## src/rtl/gpu_tile_pkg.sv

```systemverilog
// Shared definitions for the tile scheduler: tile geometry, the bit layout of
// a triangle setup record, and the scheduler state encoding.
package gpu_tile_pkg;

  // A tile is 32x32 pixels, so a tile index shifted by 5 gives its pixel origin.
  localparam int TILE_SHIFT = 5;

  // Triangle record field widths.
  localparam int A_W     = 19;
  localparam int B_W     = 24;
  localparam int W_W     = 32;
  localparam int Z_W     = 27;
  localparam int COLOR_W = 16;
  localparam int TRI_W   = 322;

  // Field LSB offsets; the record is packed MSB first starting with color,
  // so A01 sits at bit 0.
  localparam int OFF_A01   = 0;
  localparam int OFF_A12   = 19;
  localparam int OFF_A20   = 38;
  localparam int OFF_B01   = 57;
  localparam int OFF_B12   = 81;
  localparam int OFF_B20   = 105;
  localparam int OFF_W0    = 129;
  localparam int OFF_W1    = 161;
  localparam int OFF_W2    = 193;
  localparam int OFF_DZDX  = 225;
  localparam int OFF_DZDY  = 252;
  localparam int OFF_ZC    = 279;
  localparam int OFF_COLOR = 306;

  typedef enum logic [2:0] {
    ST_IDLE  = 3'd0,
    ST_CLEAR = 3'd1,
    ST_FETCH = 3'd2,
    ST_SETUP = 3'd3,
    ST_ISSUE = 3'd4,
    ST_WAIT  = 3'd5,
    ST_FLUSH = 3'd6,
    ST_DONE  = 3'd7
  } state_t;

  // Sign-extend an edge coefficient to the 32-bit edge-function width.
  function automatic logic [31:0] sext_a(input logic [A_W-1:0] v);
    return {{(32-A_W){v[A_W-1]}}, v};
  endfunction

  function automatic logic [31:0] sext_b(input logic [B_W-1:0] v);
    return {{(32-B_W){v[B_W-1]}}, v};
  endfunction

endpackage

```

## src/rtl/tile_origin_setup.sv

```systemverilog
// Moves a triangle's edge values and depth from the screen origin to the
// current tile origin (x0,y0). One registered stage: load in, result next cycle.
// clr forces all outputs to zero (used for the clear pass).
module tile_origin_setup
  import gpu_tile_pkg::*;
(
  input  logic             clk,
  input  logic             rst,
  input  logic             clr,
  input  logic             load,
  input  logic [9:0]       x0,
  input  logic [8:0]       y0,
  input  logic [A_W-1:0]   a01,
  input  logic [A_W-1:0]   a12,
  input  logic [A_W-1:0]   a20,
  input  logic [B_W-1:0]   b01,
  input  logic [B_W-1:0]   b12,
  input  logic [B_W-1:0]   b20,
  input  logic [W_W-1:0]   w0_in,
  input  logic [W_W-1:0]   w1_in,
  input  logic [W_W-1:0]   w2_in,
  input  logic [Z_W-1:0]   dzdx,
  input  logic [Z_W-1:0]   dzdy,
  input  logic [Z_W-1:0]   zc_in,
  output logic [W_W-1:0]   w0,
  output logic [W_W-1:0]   w1,
  output logic [W_W-1:0]   w2,
  output logic [Z_W-1:0]   zc
);

  logic [31:0] x_ext;
  logic [31:0] y_ext;
  logic [Z_W-1:0] x_z;
  logic [Z_W-1:0] y_z;

  assign x_ext = {22'd0, x0};
  assign y_ext = {23'd0, y0};
  assign x_z   = {17'd0, x0};
  assign y_z   = {18'd0, y0};

  // Low 32 bits of the products are exact modulo 2^32, so two's-complement
  // wrap falls out of plain unsigned arithmetic on sign-extended operands.
  function automatic logic [31:0] adj(input logic [31:0] w, input logic [31:0] a,
                                      input logic [31:0] b, input logic [31:0] x,
                                      input logic [31:0] y);
    return w + a * x + b * y;
  endfunction

  // Register the adjusted origin values; clear pass zeroes them.
  always_ff @(posedge clk or posedge rst) begin
    if (rst) begin
      w0 <= '0;
      w1 <= '0;
      w2 <= '0;
      zc <= '0;
    end else if (clr) begin
      w0 <= '0;
      w1 <= '0;
      w2 <= '0;
      zc <= '0;
    end else if (load) begin
      w0 <= adj(w0_in, sext_a(a01), sext_b(b01), x_ext, y_ext);
      w1 <= adj(w1_in, sext_a(a12), sext_b(b12), x_ext, y_ext);
      w2 <= adj(w2_in, sext_a(a20), sext_b(b20), x_ext, y_ext);
      zc <= zc_in + dzdx * x_z + dzdy * y_z;
    end
  end

endmodule

```

## src/rtl/tile_scheduler.sv

```systemverilog
// Frame-level tile sequencer: walks tiles in raster order, runs a clear pass
// and then every triangle through the tile renderer, then hands each finished
// tile to writeback.
// Optional build macro STATS_EN adds stat_cycles / stat_tris counters.
//
// Handshakes: tr_start is a one-cycle command pulse; the renderer reports
// completion by holding tr_done high, which is ignored for START_GUARD cycles
// after each start. flush_req is a valid that stays high until a cycle where
// flush_ack (ready) is also high; that cycle is the transfer, and ack may be
// high in the very first cycle of the request.
module tile_scheduler
  import gpu_tile_pkg::*;
#(
  parameter int TILES_X     = 20,
  parameter int TILES_Y     = 15,
  parameter int TRI_AW      = 10,
  parameter int START_GUARD = 3
) (
  input  logic                clk,
  input  logic                rst,
  input  logic                frame_start,
  input  logic [TRI_AW:0]     num_tris,
  output logic                busy,
  output logic                frame_done,
  output logic [TRI_AW-1:0]   tri_addr,
  output logic                tri_rd,
  input  logic [TRI_W-1:0]    tri_data,
  output logic                tr_start,
  output logic                tr_clear,
  output logic [A_W-1:0]      tr_A01,
  output logic [A_W-1:0]      tr_A12,
  output logic [A_W-1:0]      tr_A20,
  output logic [B_W-1:0]      tr_B01,
  output logic [B_W-1:0]      tr_B12,
  output logic [B_W-1:0]      tr_B20,
  output logic [W_W-1:0]      tr_w0,
  output logic [W_W-1:0]      tr_w1,
  output logic [W_W-1:0]      tr_w2,
  output logic [Z_W-1:0]      tr_dzdx,
  output logic [Z_W-1:0]      tr_dzdy,
  output logic [Z_W-1:0]      tr_zC,
  output logic [COLOR_W-1:0]  tr_color,
  input  logic                tr_done,
  output logic                flush_req,
  input  logic                flush_ack,
  output logic [4:0]          tile_x,
  output logic [3:0]          tile_y,
`ifdef STATS_EN
  output logic [31:0]         stat_cycles,
  output logic [31:0]         stat_tris,
`endif
  output state_t              fsm_state
);

  localparam int GW = (START_GUARD < 1) ? 1 : $clog2(START_GUARD + 1);

  state_t            state_q, state_d;
  logic [4:0]        tile_x_q;
  logic [3:0]        tile_y_q;
  logic [TRI_AW:0]   tri_idx_q;
  logic [TRI_AW:0]   num_q;
  logic [GW-1:0]     guard_q;
  logic              clear_q;
  logic              accept;
  logic              flush_done;
  logic              last_tile;
  logic              last_col;
  logic              enter_clear;
  logic              load_rec;
  logic [9:0]        x0;
  logic [8:0]        y0;

  assign accept      = (state_q == ST_IDLE) && frame_start;
  assign flush_done  = (state_q == ST_FLUSH) && flush_ack;
  assign last_col    = (tile_x_q == 5'(TILES_X - 1));
  assign last_tile   = last_col && (tile_y_q == 4'(TILES_Y - 1));
  assign enter_clear = (state_d == ST_CLEAR) && (state_q != ST_CLEAR);
  assign load_rec    = (state_q == ST_SETUP);
  assign x0          = 10'(tile_x_q) << TILE_SHIFT;
  assign y0          = 9'(tile_y_q) << TILE_SHIFT;

  assign tile_x    = tile_x_q;
  assign tile_y    = tile_y_q;
  assign tr_clear  = clear_q;
  assign fsm_state = state_q;
  assign busy      = (state_q != ST_IDLE) && (state_q != ST_DONE);

  // State register.
  always_ff @(posedge clk or posedge rst) begin
    if (rst) state_q <= ST_IDLE;
    else     state_q <= state_d;
  end

  // Next-state and strobe outputs.
  always_comb begin
    state_d    = state_q;
    tr_start   = 1'b0;
    tri_rd     = 1'b0;
    tri_addr   = '0;
    flush_req  = 1'b0;
    frame_done = 1'b0;
    case (state_q)
      ST_IDLE:  if (frame_start) state_d = ST_CLEAR;
      ST_CLEAR: begin
        tr_start = 1'b1;
        state_d  = ST_WAIT;
      end
      ST_FETCH: begin
        if (tri_idx_q == num_q) begin
          state_d = ST_FLUSH;
        end else begin
          tri_rd   = 1'b1;
          tri_addr = tri_idx_q[TRI_AW-1:0];
          state_d  = ST_SETUP;
        end
      end
      ST_SETUP: state_d = ST_ISSUE;
      ST_ISSUE: begin
        tr_start = 1'b1;
        state_d  = ST_WAIT;
      end
      ST_WAIT:  if (guard_q == GW'(START_GUARD) && tr_done) state_d = ST_FETCH;
      ST_FLUSH: begin
        flush_req = 1'b1;
        if (flush_ack) state_d = last_tile ? ST_DONE : ST_CLEAR;
      end
      ST_DONE: begin
        frame_done = 1'b1;
        state_d    = ST_IDLE;
      end
      default:  state_d = ST_IDLE;
    endcase
  end

  // Tile position, triangle index, latched count and start guard.
  always_ff @(posedge clk or posedge rst) begin
    if (rst) begin
      tile_x_q  <= '0;
      tile_y_q  <= '0;
      tri_idx_q <= '0;
      num_q     <= '0;
      guard_q   <= '0;
    end else begin
      if (accept) begin
        num_q     <= num_tris;
        tile_x_q  <= '0;
        tile_y_q  <= '0;
        tri_idx_q <= '0;
      end else if (flush_done) begin
        tri_idx_q <= '0;
        if (last_tile) begin
          tile_x_q <= '0;
          tile_y_q <= '0;
        end else if (last_col) begin
          tile_x_q <= '0;
          tile_y_q <= tile_y_q + 4'd1;
        end else begin
          tile_x_q <= tile_x_q + 5'd1;
        end
      end else if (state_q == ST_ISSUE) begin
        tri_idx_q <= tri_idx_q + 1'b1;
      end
      if (state_q != ST_WAIT)                guard_q <= '0;
      else if (guard_q != GW'(START_GUARD))  guard_q <= guard_q + 1'b1;
    end
  end

  // Pass-through renderer fields: zeroed for the clear pass, loaded from the
  // triangle record on the data cycle, then held through the render.
  always_ff @(posedge clk or posedge rst) begin
    if (rst) begin
      clear_q  <= 1'b0;
      tr_A01   <= '0;
      tr_A12   <= '0;
      tr_A20   <= '0;
      tr_B01   <= '0;
      tr_B12   <= '0;
      tr_B20   <= '0;
      tr_dzdx  <= '0;
      tr_dzdy  <= '0;
      tr_color <= '0;
    end else if (enter_clear) begin
      clear_q  <= 1'b1;
      tr_A01   <= '0;
      tr_A12   <= '0;
      tr_A20   <= '0;
      tr_B01   <= '0;
      tr_B12   <= '0;
      tr_B20   <= '0;
      tr_dzdx  <= '0;
      tr_dzdy  <= '0;
      tr_color <= '0;
    end else if (load_rec) begin
      clear_q  <= 1'b0;
      tr_A01   <= tri_data[OFF_A01 +: A_W];
      tr_A12   <= tri_data[OFF_A12 +: A_W];
      tr_A20   <= tri_data[OFF_A20 +: A_W];
      tr_B01   <= tri_data[OFF_B01 +: B_W];
      tr_B12   <= tri_data[OFF_B12 +: B_W];
      tr_B20   <= tri_data[OFF_B20 +: B_W];
      tr_dzdx  <= tri_data[OFF_DZDX +: Z_W];
      tr_dzdy  <= tri_data[OFF_DZDY +: Z_W];
      tr_color <= tri_data[OFF_COLOR +: COLOR_W];
    end
  end

  tile_origin_setup u_origin (
    .clk   (clk),
    .rst   (rst),
    .clr   (enter_clear),
    .load  (load_rec),
    .x0    (x0),
    .y0    (y0),
    .a01   (tri_data[OFF_A01 +: A_W]),
    .a12   (tri_data[OFF_A12 +: A_W]),
    .a20   (tri_data[OFF_A20 +: A_W]),
    .b01   (tri_data[OFF_B01 +: B_W]),
    .b12   (tri_data[OFF_B12 +: B_W]),
    .b20   (tri_data[OFF_B20 +: B_W]),
    .w0_in (tri_data[OFF_W0 +: W_W]),
    .w1_in (tri_data[OFF_W1 +: W_W]),
    .w2_in (tri_data[OFF_W2 +: W_W]),
    .dzdx  (tri_data[OFF_DZDX +: Z_W]),
    .dzdy  (tri_data[OFF_DZDY +: Z_W]),
    .zc_in (tri_data[OFF_ZC +: Z_W]),
    .w0    (tr_w0),
    .w1    (tr_w1),
    .w2    (tr_w2),
    .zc    (tr_zC)
  );

`ifdef STATS_EN
  // Saturating frame statistics, restarted by each accepted frame.
  always_ff @(posedge clk or posedge rst) begin
    if (rst) begin
      stat_cycles <= '0;
      stat_tris   <= '0;
    end else if (accept) begin
      stat_cycles <= '0;
      stat_tris   <= '0;
    end else begin
      if (busy && stat_cycles != '1)                  stat_cycles <= stat_cycles + 32'd1;
      if (state_q == ST_ISSUE && stat_tris != '1)     stat_tris   <= stat_tris + 32'd1;
    end
  end
`endif

endmodule

```

## config.mk

```make
export PLATFORM = ihp-sg13g2
export DESIGN_NAME = tile_scheduler
export DESIGN_NICKNAME = d
export VERILOG_FILES = /design/src/rtl/gpu_tile_pkg.sv /design/src/rtl/tile_origin_setup.sv /design/src/rtl/tile_scheduler.sv
export SDC_FILE = /design/constraint.sdc
export NUM_CORES = 2
export LEC_CHECK = 0
export BUFFER_PORTS_ARGS = -buffer_cell sg13g2_buf_2
export CORE_UTILIZATION = 30
export CTS_BUF_LIST = sg13g2_buf_8
export DETAILED_ROUTE_END_ITERATION = 10
export GPL_TIMING_DRIVEN = 0
export PLACE_DENSITY_LB_ADDON = 0.12
export SYNTH_ARGS = -nofsm -noshare
export SYNTH_HDL_FRONTEND = slang
export SYNTH_SLANG_ARGS = --single-unit
```

## constraint.sdc

```tcl
create_clock -name clk -period 8.04 [get_ports clk]
set_input_delay 1.608 -clock clk [delete_from_list [all_inputs] [get_ports clk]]
set_output_delay 1.608 -clock clk [all_outputs]
set_load 0.01 [all_outputs]
```

==> flow_summary.ini <==
[placed_design]
place_area_sq_um = 107000
place.gp.congestion = 0.543
port_buffers = 495
pre_cts_ws_ns = -1.33
hpwl_um = 316000

[global_routing]
grtUsagemetal3_pct = 20.1
grt_util_metal2_pct = 28.6
antenna_found_initial = 44
grt.metal4_usage_pct = 0.901
globalRouteTotalUtil_pct = 12.2
first_global_vias = 58200
grt_max_degree = 9
grt_overflow = 0
grt-busiest-layer = Metal2
grt_pass1_wl_um = 500000

[timing]
tightest_slew_ns = 0.770
hold_ws_ns = 0.284
finalSetupViolations = 0
period_share_pct = 93.2
max_freq_mhz = 133
fin_crit_ns = 7.49
drv_fanout = 0
final_hold_viol_count = 0
layout_setup_ws_ns = 0.549
fin_setup_tns_ns = 0
slew-limit-headroom_pct = 69.3
finalClockSkew_ns = 0.0347
slew_viol_final = 0

[cells_and_area]
mostFrequentLayoutCell = nand2_1
design_area_sq_um = 109000
finalNetCount = 10000
layout-drive-gt1-share_pct = 10.5
n_fill_cell = 23000
area_growth_pct = 9.36
final_cell_mix = nand2_1 (1625), buf_1 (1166), xnor2_1 (1067)

[floorplan]
die_area_sq_um = 374000
core_area_sq_um = 331000
fp-row-count = 152
die_h_um = 612
die_x_um = 612
floorplan.initialDensity_pct = 30.1
taps = 0
ios = 688

[synthesis]
synth_cell_types = 39
netlist_area_sq_um = 99800
ys_warn_count = 1
ys_seq_area_share_pct = 17.6
synth-seq-cells = 359
ys.flop_type = dfrbpq_1
syn_avg_cell_area_sq_um = 11.4
synth.net_count = 9063
syn_inst = 8725

[critical_path]
end_kind = register
required_ns = 8.35
cpPeakStageDelay_ns = 0.27
crit_arrival_ns = 7.80
cp_slowest_cell = xnor2_1
path_common_cell = buf_2
crit_type = reg2reg
crit_fanout = 8
start_kind = register

[cts]
htree_num_levels = 3
clock-sinks = 359
clkTransAtPathRegs_ns = 0.05
cts_hold_buf = 0
cts_tree = done
ctsLongestPathBuffers = 3
cts_root_buf = buf_8
cts_buffers = 59
worstSkewPairLatency_ns = 0.42

[status]
status = complete, no violations

[routing]
drc = 0
drt-pass1-iter-count = 6
totalWireLength_um = 366000
post_drt_wl_per_cell_um = 37.8
ant_nets = 0
dr_total_vias = 61100
vias_per_cell = 6.30
drt_iter0_drc = 4259

[hold_path]
hp-class = reg2reg

[pwr]
p_leak_nw = 14200
p_per_area_nw_per_um2 = 120
vdd_ir_drop_max_mv = 7.94

[job]
cap_violations = 0
metal layers:
metal	vias to the layer above	wire (um)	part of all wire, %
Metal5	-	571	0.16
Metal4	51	23200	6.3
Metal3	2031	165000	45
Metal2	28700	177000	48
Metal1	30400	-	-
state kept, by name, summed over array words and instances, names as in the netlist, 24 cells and up:
register,count
u_origin.w0,32
tr_dzdy,27
u_origin.zc,27
u_origin.w2,32
tr_B12,24
tr_B01,24
u_origin.w1,32
tr_B20,24
tr_dzdx,27
where the power goes:
part           switching [W]  total, W  internal, W
sequential          0.000161   0.00316      0.00300
clock               0.000616   0.00126     0.000631
combinational        0.00517   0.00864      0.00346
total                0.00595    0.0131      0.00710
worst max-delay path, delay by kind of cell, from the launching register on:
family	cells	cell delay, ns
flip-flops	1	0.23
AO/OA/AOI/OAI	10	1.42
buffers and inverters	26	3.46
XOR/XNOR	9	1.54
multiplexers	1	0.17
AND/OR/NAND/NOR	5	0.55
stage by stage:
step | total power (W) | std cells | util, %
after global placement | 0.0115 | 9220 | 31.5
after global routing | 0.0141 | 9688 | 32.9
after detailed placement | 0.0118 | 9580 | 32.3
final | 0.0131 | 9696 | 32.9
after CTS | 0.0131 | 9680 | 32.9
after floorplan | 0.00916 | 8725 | -
final cells by class:
type | instances | area [sq um] | share of cell area, %
buffer | 1147 | 10700 | 9.80
multi-input combinational | 6957 | 70100 | 64.2
clock buffer | 68 | 1600 | 1.47
timing repair buffer | 877 | 7520 | 6.89
antenna | 9 | 49.0 | 0.0449
inverter | 261 | 1430 | 1.31
sequential | 359 | 17600 | 16.1
clock inverter | 18 | 123 | 0.113
logic make-up after synthesis:
| logic type | synth area share [%] |
|---|---|
| and+or+nand+nor | 30.7 |
| DFF | 17.6 |
| muxes | 0.891 |
| buffers and inverters | 12.1 |
| xor gates and xnor gates | 20.2 |
| AOI/OAI and AO/OA | 18.4 |
synthesized netlist by cell type, types with 20 or more instances:
| master | n | area (sq um) |
|---|---|---|
| o21ai_1 | 731 | 6630 |
| a22oi_1 | 157 | 1700 |
| mux2_1 | 49 | 889 |
| nor2_1 | 597 | 4330 |
| dfrbpq_1 | 359 | 17600 |
| buf_1 | 849 | 6160 |
| a221oi_1 | 137 | 1990 |
| and3_1 | 42 | 533 |
| and2_1 | 306 | 2780 |
| nand2b_1 | 172 | 1560 |
| nand3b_1 | 55 | 699 |
| or3_1 | 27 | 343 |
| a21o_1 | 185 | 2350 |
| nand4_1 | 78 | 849 |
| or2_1 | 206 | 1870 |
| a21oi_2 | 20 | 290 |
| inv_1 | 257 | 1400 |
| buf_2 | 154 | 1400 |
| buf_8 | 59 | 1390 |
| nor3_1 | 100 | 907 |
| nor2b_1 | 126 | 1140 |
| and4_1 | 27 | 392 |
| nand3_1 | 239 | 2170 |
| nand2_1 | 1625 | 11800 |
| a21oi_1 | 600 | 5440 |
| xnor2_1 | 1067 | 15500 |
| buf_4 | 70 | 1020 |
| xor2_1 | 324 | 4700 |
what timing repair did:
| action | CTS | global route |
|---|---|---|
| endpoints found under the setup margin | 281 | 130 |
| cloned | 0 | 0 |
| setup buffers | 14 | 8 |
| pin swaps | 11 | 11 |
| resized for setup | 23 | 38 |
final timing paths:
kind,startpoint,endpoint,slack (ns),depth (start not counted)
setup / recovery,tile_x[2],u_origin.w1[29],0.55,51
hold / removal,u_origin.w2[18],u_origin.w2[18],0.28,2
setup reg to reg,tile_x[2],u_origin.w1[29],0.55,51
hold reg to reg,u_origin.w2[18],u_origin.w2[18],0.28,2
max in group asynchronous,rst,u_origin.w1[27],4.37,9
min in group asynchronous,rst,u_origin.w2[9],2.15,4
Power figures use the tool's default switching activity.
